--- src/rtl/game_pkg.sv ---
// Shared key-polarity constants and the auto-repeat state encoding used by the
// key conditioning logic.
package game_pkg;

    localparam logic KEY_PRESSED  = 1'b0;
    localparam logic KEY_RELEASED = 1'b1;

    typedef enum logic [1:0] {
        REL       = 2'd0,
        HELD_WAIT = 2'd1,
        HELD_RPT  = 2'd2
    } rpt_state_e;

    function automatic int unsigned max_u(input int unsigned a, input int unsigned b);
        return (a > b) ? a : b;
    endfunction

endpackage

--- src/rtl/key_chan.sv ---
// One key channel: two-flop synchroniser, debounce counter that accepts a new
// level after DEBOUNCE_CYCLES stable cycles, and press/release/auto-repeat strobes.
module key_chan
    import game_pkg::*;
#(
    parameter int unsigned DEBOUNCE_CYCLES = 1000000,
    parameter int unsigned REPEAT_DELAY    = 25000000,
    parameter int unsigned REPEAT_RATE     = 5000000
) (
    input  logic clk,
    input  logic rst_n,
    input  logic key_raw_i,
    output logic key_level_o,
    output logic key_press_o,
    output logic key_release_o,
    output logic key_rpt_o
);

    localparam int unsigned DW = $clog2(DEBOUNCE_CYCLES);
    localparam int unsigned RW = $clog2(max_u(REPEAT_DELAY, REPEAT_RATE));
    localparam logic [DW-1:0] D_TERM  = DW'(DEBOUNCE_CYCLES - 1);
    localparam logic [RW-1:0] RD_TERM = RW'(REPEAT_DELAY - 1);
    localparam logic [RW-1:0] RR_TERM = RW'(REPEAT_RATE - 1);

    logic [1:0]    sync_q;
    logic          level_q;
    logic          level_d;
    logic [DW-1:0] dcnt_q;
    logic [DW-1:0] dcnt_d;
    logic          differ;
    logic          accept;
    logic          acc_press;
    logic          acc_release;
    rpt_state_e    state_q;
    logic [RW-1:0] rcnt_q;
    logic          press_q;
    logic          release_q;
    logic          rpt_q;

    // The counter only increments below its terminal value, so it cannot wrap.
    always_comb begin
        differ      = (sync_q[1] != level_q);
        accept      = differ && (dcnt_q == D_TERM);
        acc_press   = accept && (sync_q[1] == KEY_PRESSED);
        acc_release = accept && (sync_q[1] == KEY_RELEASED);
        level_d     = accept ? sync_q[1] : level_q;
        dcnt_d      = dcnt_q;
        if (!differ || accept) begin
            dcnt_d = '0;
        end else begin
            dcnt_d = dcnt_q + 1'b1;
        end
    end

    always_ff @(posedge clk or negedge rst_n) begin
        if (!rst_n) begin
            sync_q    <= {KEY_RELEASED, KEY_RELEASED};
            level_q   <= KEY_RELEASED;
            dcnt_q    <= '0;
            state_q   <= REL;
            rcnt_q    <= '0;
            press_q   <= 1'b0;
            release_q <= 1'b0;
            rpt_q     <= 1'b0;
        end else begin
            sync_q    <= {sync_q[0], key_raw_i};
            level_q   <= level_d;
            dcnt_q    <= dcnt_d;
            press_q   <= acc_press;
            release_q <= acc_release;
            rpt_q     <= 1'b0;
            case (state_q)
                REL: begin
                    rcnt_q <= '0;
                    if (acc_press) begin
                        state_q <= HELD_WAIT;
                    end
                end
                HELD_WAIT: begin
                    // A release wins over a repeat due in the same cycle.
                    if (acc_release) begin
                        state_q <= REL;
                        rcnt_q  <= '0;
                    end else if (rcnt_q == RD_TERM) begin
                        state_q <= HELD_RPT;
                        rcnt_q  <= '0;
                        rpt_q   <= 1'b1;
                    end else begin
                        rcnt_q <= rcnt_q + 1'b1;
                    end
                end
                HELD_RPT: begin
                    if (acc_release) begin
                        state_q <= REL;
                        rcnt_q  <= '0;
                    end else if (rcnt_q == RR_TERM) begin
                        rcnt_q <= '0;
                        rpt_q  <= 1'b1;
                    end else begin
                        rcnt_q <= rcnt_q + 1'b1;
                    end
                end
                default: begin
                    state_q <= REL;
                    rcnt_q  <= '0;
                end
            endcase
        end
    end

    assign key_level_o   = level_q;
    assign key_press_o   = press_q;
    assign key_release_o = release_q;
    assign key_rpt_o     = rpt_q;

endmodule

--- src/rtl/key_cond.sv ---
// Key conditioner: N_KEYS independent debounced channels with press, release,
// auto-repeat and menu-step strobes.
module key_cond #(
    parameter int unsigned N_KEYS          = 2,
    parameter int unsigned DEBOUNCE_CYCLES = 1000000,
    parameter int unsigned REPEAT_DELAY    = 25000000,
    parameter int unsigned REPEAT_RATE     = 5000000
) (
    input  logic              clk,
    input  logic              rst_n,
    input  logic [N_KEYS-1:0] key_raw,
    output logic [N_KEYS-1:0] key_level,
    output logic [N_KEYS-1:0] key_press,
    output logic [N_KEYS-1:0] key_release,
    output logic [N_KEYS-1:0] key_rpt,
    output logic [N_KEYS-1:0] key_step
);

    generate
        for (genvar gi = 0; gi < N_KEYS; gi++) begin : g_chan
            key_chan #(
                .DEBOUNCE_CYCLES(DEBOUNCE_CYCLES),
                .REPEAT_DELAY   (REPEAT_DELAY),
                .REPEAT_RATE    (REPEAT_RATE)
            ) u_chan (
                .clk          (clk),
                .rst_n        (rst_n),
                .key_raw_i    (key_raw[gi]),
                .key_level_o  (key_level[gi]),
                .key_press_o  (key_press[gi]),
                .key_release_o(key_release[gi]),
                .key_rpt_o    (key_rpt[gi])
            );
        end
    endgenerate

    assign key_step = key_press | key_rpt;

endmodule

--- config.mk ---
export PLATFORM = ihp-sg13g2
export DESIGN_NAME = key_cond
export DESIGN_NICKNAME = d
export VERILOG_FILES = /design/src/rtl/game_pkg.sv /design/src/rtl/key_chan.sv /design/src/rtl/key_cond.sv
export SDC_FILE = /design/constraint.sdc
export NUM_CORES = 1
export LEC_CHECK = 0
export BUFFER_PORTS_ARGS = -buffer_cell sg13g2_buf_2
export CAP_MARGIN = 20
export CORE_MARGIN = 17
export CORE_UTILIZATION = 33
export CTS_CLUSTER_DIAMETER = 50
export DETAILED_ROUTE_END_ITERATION = 12
export HOLD_SLACK_MARGIN = 0.03
export SYNTH_ARGS = -nofsm -noshare
export SYNTH_HDL_FRONTEND = slang
export SYNTH_SLANG_ARGS = --single-unit
export TNS_END_PERCENT = 5
--- constraint.sdc ---
create_clock -name clk -period 2.91 [get_ports clk]
set_input_delay 0.291 -clock clk [delete_from_list [all_inputs] [get_ports clk]]
set_output_delay 0.291 -clock clk [all_outputs]
set_load 0.01 [all_outputs]
==> flow_summary_export.csv, run 1 <==
group,metric,value,unit
global_route,track_usage,4.696,%
critical_path,cp_cell_sequence,"nand4_1, nor2_1, nand4_1, a22oi_1, nor3_1",
clocking,cts_inserted_buffers,17,
die,core_area,29310,um^2
synth,yosysTopAreaCell,"dfrbpq_1",
synth,syn_nets,565,
detailed_routing,post_drt_wl_per_cell,24.33,um
synth,synth_top_area_share,52.55,%
die,die_h,207.0,um
die,die_w,207.0,um
critical_path,crit_type,"register to register",
synth,yosysSeqAreaShare,52.55,%
detailed_routing,drc,0,
detailed_routing,metal2Wirelength,7835,um
timing,clock-skew-final,7.314,ps
synth,synth_ff_type,"dfrbpq_1",
timing,max_freq,0.6239,GHz
synth,yosysWarnings,1,
placement,port_buffers,13,
clocking,cts_setup_buffers,0,
synth,syn_area,9881,um^2
clocking,cts_resized,0,
clocking,clk_pin_slew_worst_paths,30,ps
global_route,overflow,0,
clocking,clk_root_buffer_cell,"buf_8",
synth,ys_types,32,
synth,syn_inst,561,
critical_path,cpMostUsedCell,"nand4_1",
pwr,totalPowerFinal,3.273,mW
clocking,hold_buffers,0,
critical_path,arrival,1760,ps
synth,synth_seq_cells,106,
final_layout,fin_util,35.93,%
die,fp.dieArea,42870,um^2
outcome,failed_checks,"max-fanout violations",
synth,synthTopCellsByArea,"dfrbpq_1, xor2_1, nor2_1",
critical_path,crit_family,"simple AND/OR/NAND/NOR gates",
critical_path,crit_path_start_kind,"register",
timing,period_needed,1603,ps
detailed_routing,top_layer,"Metal4",
pwr,irDropWorstVdd,0.005907,V
clocking,htree_num_levels,4,
timing,grt_setup_unrepaired,"false",
detailed_routing,drt_iter0_drc,263,
die,io_pins,14,
timing,tns,0,ps
clocking,clockBufferDepth,2,
placement,dp_hpwl,10610,um
timing,holdWs,107.8,ps
timing,slew_viol_final,0,
detailed_routing,viasPerCell,6.474,
critical_path,path_max_fanout,6,
detailed_routing,first_pass_iters,4,
critical_path,cp_slowest_stage_delay,330,ps
final_layout,fin_nets,582,
final_layout,num_antenna_cells,0,
global_route,grt_pass1_vias,3907,
global_route,antenna_found_initial,0,
clocking,clock_latency,300,ps
final_layout,fillCellCount,1832,
timing,hold_viol,0,
detailed_routing,wl_metal4,243,um
final_layout,drive_gt1_share,7.045,%
timing,fanout_violations,1,
detailed_routing,route.metal3.wl,6081,um
detailed_routing,num_vias,3768,
timing,relSlewSlack,84.15,%
clocking,cts_sinks,106,
critical_path,slowest_stage,"nand4_1",
pwr,total_leakage_power,1223,nW
global_route,grt_pass1_wl,24060,um
detailed_routing,ant_nets,0,
placement,gp_congestion,0.4511,
final_layout,layout_commonest_cell,"dfrbpq_1",
hold_path,hold_class,"primary input to register",
global_route,grt_max_degree,17,
pwr,power_density,310.7,nW/um^2
die,start_util,33.71,%
placement,pre_cts_ws,1315,ps
outcome,status,"finished with violations",
die,nWellTaps,0,
final_layout,final_cell_mix,"dfrbpq_1, nor2_1, xor2_1",
synth,avgSynthCellArea,17.61,um^2
run,drv_cap,0,
final_layout,area_growth,6.592,%
die,rows,45,
timing,setup_viol,0,
timing,fin_crit_sh,55.08,%
detailed_routing,wl,14160,um
critical_path,path_buf_inv,0,
critical_path,critPathRequiredTime,3070,ps
timing,tightest_slew,397.5,ps
clocking,cts_tree,"done",
critical_path,end_kind,"register",
timing,finalWorstSetupSlack,1307,ps
==> metrics by stage <==
stage	cell area (um^2)	instances
after floorplan	9881	561
after CTS	10530	582
final	10530	582
after detailed placement	9751	559
after global routing	10530	582
after global placement	9751	559
==> metal layers <==
metal	global-route usage [%]	vias to the layer above
Metal1	-	2011
Metal3	7.179	51
Metal4	0	0
Metal5	0	-
Metal2	12.12	1706
==> Yosys cell counts (8+ instances only) <==
| library cell | n |
|---|---|
| nor2_1 | 75 |
| nor2b_1 | 13 |
| nor3_1 | 33 |
| nand2_1 | 34 |
| nor4_1 | 8 |
| and2_1 | 12 |
| buf_1 | 19 |
| dfrbpq_1 | 106 |
| xnor2_1 | 34 |
| buf_2 | 16 |
| nand4_1 | 34 |
| a21oi_1 | 12 |
| inv_1 | 15 |
| and4_1 | 15 |
| xor2_1 | 50 |
| nand3_1 | 31 |
==> cell families (layout without fill, tap and decap cells) <==
kind of cell / count (synthesis) / count (layout) / synth area share, %
AND/OR/NAND/NOR: 286 / 286 / 26.92
AO/OA/AOI/OAI: 26 / 26 / 2.716
flip-flops: 106 / 106 / 52.55
buffers and inverters: 59 / 80 / 5.472
XOR/XNOR: 84 / 84 / 12.34
==> layout make-up <==
cell class | count | area [um^2] | area share [%]
Sequential cell | 106 | 5193 | 49.30
Multi-Input combinational cell | 396 | 4148 | 39.38
Clock buffer | 17 | 749.3 | 7.115
Timing Repair Buffer | 42 | 328.4 | 3.118
Inverter | 15 | 81.65 | 0.7752
Clock inverter | 6 | 32.66 | 0.3101
==> worst paths after layout <==
| check | end | cells past startpoint | startpoint | slack [ps] |
|---|---|---|---|---|
| worst min register to register | g_chan[0].u_chan.sync_q[1] | 0 | g_chan[0].u_chan.sync_q[0] | 190 |
| worst max-delay path | g_chan[1].u_chan.rcnt_q[11] | 5 | g_chan[1].u_chan.rcnt_q[0] | 1310 |
| min in group asynchronous | g_chan[1].u_chan.sync_q[1] | 1 | rst_n | 230 |
| worst max register to register | g_chan[1].u_chan.rcnt_q[11] | 5 | g_chan[1].u_chan.rcnt_q[0] | 1310 |
| max in group asynchronous | g_chan[0].u_chan.rcnt_q[16] | 4 | rst_n | 1960 |
| worst min-delay path | g_chan[1].u_chan.sync_q[0] | 2 | key_raw[1] | 110 |
==> where the power goes <==
part	switching, mW	internal (mW)	total [mW]
registers	0.00566	1.98	1.98
clock network	0.422	0.829	1.25
logic	0.0274	0.00957	0.0371
total	0.455	2.82	3.27
==> registers in the layout, indices dropped and copies added (netlist names) <==
name / flops
g_chan.u_chan.dcnt_q: 40
g_chan.u_chan.key_level_o: 2
g_chan.u_chan.key_press_o: 2
g_chan.u_chan.key_release_o: 2
g_chan.u_chan.key_rpt_o: 2
g_chan.u_chan.rcnt_q: 50
g_chan.u_chan.state_q: 4
g_chan.u_chan.sync_q: 4
(Power assumes the default switching activity.)
==> run 2, diff against run 1 <==
clock period = 1.5 ns   (was 2.91 ns; I/O delays follow)
==> run 2 against run 1 <==
The flow still finishes with violations (max-fanout violations). Combinational power up 120%. Sequential share of layout area is 0.84 points lower. Die area is the same. Critical path depth up 1. Register-to-register slack lost 1200 ps. Cell count up 2.7%. Critical path type unchanged. Critical endpoint is now g_chan[1].u_chan.rcnt_q[4]. Largest cell class unchanged. Highest routed layer unchanged.
==> flow_summary_export.csv, run 2 (synthesized netlist as in run 1, its figures left out) <==
group,metric,value,unit
global_route,antenna_found_initial,0,
clocking,cts_sinks,106,
final_layout,fin_nets,598,
critical_path,critPathRequiredTime,1680,ps
global_route,grt_pass1_vias,4045,
timing,period_needed,1412,ps
clocking,cts_inserted_buffers,17,
die,die_w,207.0,um
placement,dp_hpwl,10620,um
clocking,clockBufferDepth,2,
detailed_routing,viasPerCell,6.436,
clocking,clk_root_buffer_cell,"buf_8",
timing,grt_setup_unrepaired,"true",
final_layout,layout_commonest_cell,"dfrbpq_1",
critical_path,end_kind,"register",
global_route,grt_max_degree,17,
critical_path,cp_slowest_stage_delay,320,ps
die,io_pins,14,
timing,slew_viol_final,0,
detailed_routing,ant_nets,0,
detailed_routing,post_drt_wl_per_cell,24.04,um
critical_path,crit_path_start_kind,"register",
timing,finalWorstSetupSlack,88.40,ps
hold_path,hold_class,"primary input to asynchronous set/reset pin",
clocking,clock_latency,300,ps
die,start_util,33.71,%
timing,tightest_slew,306.6,ps
pwr,total_leakage_power,1213,nW
timing,setup_viol,0,
timing,fin_crit_sh,94.11,%
global_route,track_usage,4.827,%
timing,tns,0,ps
clocking,htree_num_levels,4,
run,drv_cap,0,
die,rows,45,
final_layout,largest_reg_flops,50,
detailed_routing,wl,14380,um
global_route,overflow,0,
clocking,clk_pin_slew_worst_paths,30,ps
placement,gp_congestion,0.4512,
critical_path,path_max_fanout,8,
outcome,status,"finished with violations",
global_route,grt_pass1_wl,24620,um
die,die_h,207.0,um
critical_path,arrival,1590,ps
pwr,power_density,590.9,nW/um^2
placement,pre_cts_ws,83.32,ps
final_layout,instances_no_fill,598,
critical_path,cp_cell_sequence,"nand3_1, nor4_1, and4_1, a21o_1, buf_2, nor2_1",
timing,fanout_violations,1,
detailed_routing,first_pass_iters,4,
pwr,totalPowerFinal,6.336,mW
final_layout,num_antenna_cells,0,
detailed_routing,num_vias,3849,
die,core_area,29310,um^2
detailed_routing,drt_iter0_drc,216,
final_layout,final_cell_mix,"dfrbpq_1, nor2_1, xor2_1",
pwr,irDropWorstVdd,0.006413,V
critical_path,crit_type,"register to register",
placement,post-place-cells,572,
timing,relSlewSlack,87.77,%
final_layout,drive_gt1_share,9.030,%
die,fp.dieArea,42870,um^2
clocking,cts_tree,"done",
detailed_routing,drc,0,
timing,max_freq,0.7084,GHz
final_layout,area_growth,8.520,%
die,nWellTaps,0,
critical_path,slowest_stage,"and4_1",
timing,clock-skew-final,7.737,ps
timing,hold_viol,0,
final_layout,fillCellCount,1826,
outcome,failed_checks,"max-fanout violations",
final_layout,fin_util,36.58,%
final_layout,top_regs,"g_chan.u_chan.rcnt_q (50), g_chan.u_chan.dcnt_q (40)",
final_layout,regMostFlops,"g_chan.u_chan.rcnt_q",
placement,port_buffers,13,
run 2: report_power, final:
part,internal (mW),switching [mW]
clock network,1.61,0.795
registers,3.84,0.0107
logic,0.0263,0.0559
total,5.47,0.861
run 2: final cells by class:
class / count / area [um^2] / area share (%)
clock buffer: 17 / 749.3 / 6.988
clock inverter: 6 / 32.66 / 0.3046
inverter: 15 / 81.65 / 0.7614
multi-input combinational: 396 / 4169 / 38.88
sequential: 106 / 5196 / 48.46
timing repair buffer: 58 / 493.5 / 4.602
run 2: path summary, 6_finish.rpt:
path	startpoint	endpoint	slack [ps]	cells past startpoint
max	g_chan[1].u_chan.dcnt_q[18]	g_chan[1].u_chan.rcnt_q[4]	90	6
min	rst_n	g_chan[1].u_chan.dcnt_q[9]	110	1
max reg2reg	g_chan[1].u_chan.dcnt_q[18]	g_chan[1].u_chan.rcnt_q[4]	90	6
min reg2reg	g_chan[1].u_chan.sync_q[0]	g_chan[1].u_chan.sync_q[1]	190	0
max in group asynchronous	rst_n	g_chan[1].u_chan.rcnt_q[13]	850	3
min in group clk	g_chan[1].u_chan.sync_q[0]	g_chan[1].u_chan.sync_q[1]	190	0
run 2: per-stage QoR:
| stage | hold slack, ps | cell area, um^2 |
|---|---|---|
| floorplan | 183.6 | 9881 |
| global placement | 186.3 | 9869 |
| detailed placement | 185.0 | 9869 |
| CTS | 107.8 | 10680 |
| global route | 102.2 | 10720 |
| finish | 105.7 | 10720 |
run 2: critical path: cells and delay by family, from the launching register on:
family | cells | cell delay (ps)
simple gates | 4 | 780
flops | 1 | 200
compound gates | 1 | 160
buf+inv | 1 | 140
run 2: per-layer routing:
layer	vias up	track usage, %	wire length [um]
Metal4	0	0	185
Metal5	-	0	0
Metal2	1749	12.27	7935
Metal3	52	7.528	6257
Metal1	2048	-	-
run 2: what timing repair did:
action,CTS,global route
setup buffers,0,1
hold buffers,2,0
endpoints found under the setup margin,0,29
resized for setup,0,7
hold endpoints to repair,2,0
==> run 3, diff against run 2 <==
ABC_CLOCK_PERIOD_IN_PS = 1500   (was not set)
SYNTH_HIERARCHICAL = 1   (was not set)
==> run 3 against run 2 <==
The flow still finishes with violations (max-fanout violations). Non-clock buffer count up 6. Area after synthesis down 3.2%. Wire length up 3.1%. Global-route usage up 0.080 points. Flip-flop and latch count unchanged. Die area down 2.7%. Count of clock-buffer cells in the layout unchanged. Clock skew down 3.9 ps. Sequential power about the same. Register-to-register slack worse by 30 ps. Maximum frequency down 2.0%. Critical path depth down 1. Largest cell class unchanged.
==> flow_summary_export.csv, run 3 <==
group,metric,value,unit
outcome,status,"finished with violations",
outcome,failed_checks,"max-fanout violations",
final_layout,fillCellCount,1752,
global_route,grt_max_degree,17,
critical_path,crit_path_start_kind,"register",
final_layout,num_antenna_cells,0,
final_layout,drive_gt1_share,7.074,%
clocking,cts_inserted_buffers,17,
die,rows,44,
die,io_pins,14,
clocking,clk_pin_slew_worst_paths,30,ps
hold_path,hold_class,"primary input to asynchronous set/reset pin",
placement,dpl_cell_area,9963,um^2
detailed_routing,ant_nets,0,
final_layout,fin_area,10810,um^2
pwr,irDropWorstVdd,0.007287,V
synth,yosysSeqAreaShare,54.28,%
timing,holdWs,117.3,ps
clocking,clock_latency,300,ps
die,die_w,204.3,um
detailed_routing,wl,14820,um
timing,slew_viol_final,0,
critical_path,path_buf_inv,0,
die,nWellTaps,0,
synth,yosysTopAreaCell,"dfrbpq_1",
clocking,clk_root_buffer_cell,"buf_8",
clocking,cts_sinks,106,
synth,yosysWarnings,5,
timing,tightest_slew,352.2,ps
timing,clock-skew-final,3.850,ps
global_route,grt_pass1_wl,24670,um
clocking,cts_tree,"done",
critical_path,cpMostUsedCell,"nand4_1",
synth,ys_types,25,
synth,synth_top_area_share,54.28,%
final_layout,area_growth,12.97,%
global_route,grt_pass1_vias,4104,
critical_path,critPathRequiredTime,1670,ps
final_layout,layout_commonest_cell,"dfrbpq_1",
synth,synth_seq_cells,106,
synth,synthTopCellsByArea,"dfrbpq_1, xnor2_1, nor2_1",
placement,dp_hpwl,11040,um
critical_path,cp_slowest_stage_delay,330,ps
synth,syn_inst,544,
detailed_routing,drc,0,
die,start_util,33.85,%
placement,gp_congestion,0.4523,
detailed_routing,post_drt_wl_per_cell,23.83,um
critical_path,crit_family,"simple AND/OR/NAND/NOR gates",
timing,hold_viol,0,
synth,synth_commonest_cells,"dfrbpq_1, nor2_1, xnor2_1",
critical_path,slowest_stage,"a21oi_1",
final_layout,top_regs,"g_chan.u_chan/rcnt_q (50), g_chan.u_chan/dcnt_q (40)",
synth,syn_nets,548,
final_layout,fin_nets,622,
timing,fin_crit_sh,96.00,%
synth,synth_ff_type,"dfrbpq_1",
synth,yosys.cell_count.top_type,"dfrbpq_1",
placement,port_buffers,13,
final_layout,largest_reg_flops,50,
final_layout,regMostFlops,"g_chan.u_chan/rcnt_q",
detailed_routing,drt_iter0_drc,177,
synth,avgSynthCellArea,17.59,um^2
clocking,htree_num_levels,4,
critical_path,end_kind,"register",
global_route,antenna_found_initial,0,
timing,grt_setup_unrepaired,"true",
pwr,power_density,585.9,nW/um^2
global_route,track_usage,4.907,%
critical_path,path_max_fanout,6,
detailed_routing,num_vias,3959,
pwr,total_leakage_power,1138,nW
clocking,clockBufferDepth,2,
timing,max_freq,0.6944,GHz
die,fp.dieArea,41730,um^2
final_layout,final_cell_mix,"dfrbpq_1, nor2_1, xnor2_1",
timing,fanout_violations,1,
timing,period_needed,1440,ps
synth,syn_area,9567,um^2
critical_path,cp_cell_sequence,"nand4_1, nor4_2, nand4_1, a21oi_1, nor3_1",
timing,relSlewSlack,85.95,%
run,drv_cap,0,
critical_path,arrival,1610,ps
timing,setup_viol,0,
die,core_area,28260,um^2
detailed_routing,first_pass_iters,4,
global_route,overflow,0,
detailed_routing,viasPerCell,6.365,
die,die_h,204.3,um
critical_path,crit_type,"register to register",
## run 3: layout make-up
cell class,count,area [um^2],area share (%)
Clock inverter,6,32.66,0.3022
Multi-Input combinational cell,402,4175,38.63
Timing Repair Buffer,64,511.7,4.734
Inverter,27,147.0,1.360
Sequential cell,106,5193,48.04
Clock buffer,17,749.3,6.933
## run 3: logic make-up after synthesis
group / share of synthesized area [%]
AO/OA/AOI/OAI: 1.933
XOR/XNOR: 13.35
buffers and inverters: 2.295
flip-flops: 54.28
AND/OR/NAND/NOR: 28.14
## run 3: repair_timing
action | 4_1_cts | 5_1_grt
hold endpoints to repair | 2 | 0
endpoints found under the setup margin | 0 | 41
gates resized for setup | 0 | 4
setup buffers | 0 | 1
hold buffers | 2 | 0
## run 3: where the power goes
part | switching (mW) | total (mW) | internal (mW)
Sequential | 0.0105 | 3.85 | 3.84
Combinational | 0.0548 | 0.0785 | 0.0236
Clock | 0.796 | 2.40 | 1.61
## run 3: routing by layer
metal	part of all wire [%]	track usage (%)	vias up	wire length, um
Metal1	-	-	2098	-
Metal2	56	12.34	1814	8311
Metal4	1.0	0	0	154
Metal5	0	0	-	0
Metal3	43	7.783	47	6356
## run 3: final timing paths
path | start | slack [ps] | cells after the start | end
max reg2reg | g_chan[0].u_chan/rcnt_q[1] | 60 | 5 | g_chan[0].u_chan/rcnt_q[24]
min | rst_n | 120 | 1 | g_chan[0].u_chan/state_q[1]
max in group asynchronous | rst_n | 880 | 3 | g_chan[1].u_chan/dcnt_q[17]
min in group clk | g_chan[0].u_chan/sync_q[0] | 200 | 0 | g_chan[0].u_chan/sync_q[1]
min reg2reg | g_chan[0].u_chan/sync_q[0] | 200 | 0 | g_chan[0].u_chan/sync_q[1]
max | g_chan[0].u_chan/rcnt_q[1] | 60 | 5 | g_chan[0].u_chan/rcnt_q[24]
## run 3: per-stage QoR
step                      std cells  setup TNS, ps  setup WS, ps  total power, mW  util, %
after detailed placement        596              0         16.21            3.962    35.25
after CTS                       621              0         23.51            6.384    38.14
after global routing            622         -73.26        -60.53            6.494    38.24
final                           622              0         60.00            6.332    38.24
after global placement          596              0         116.0            3.959    35.25
after floorplan                 544              0         229.6            3.905        -
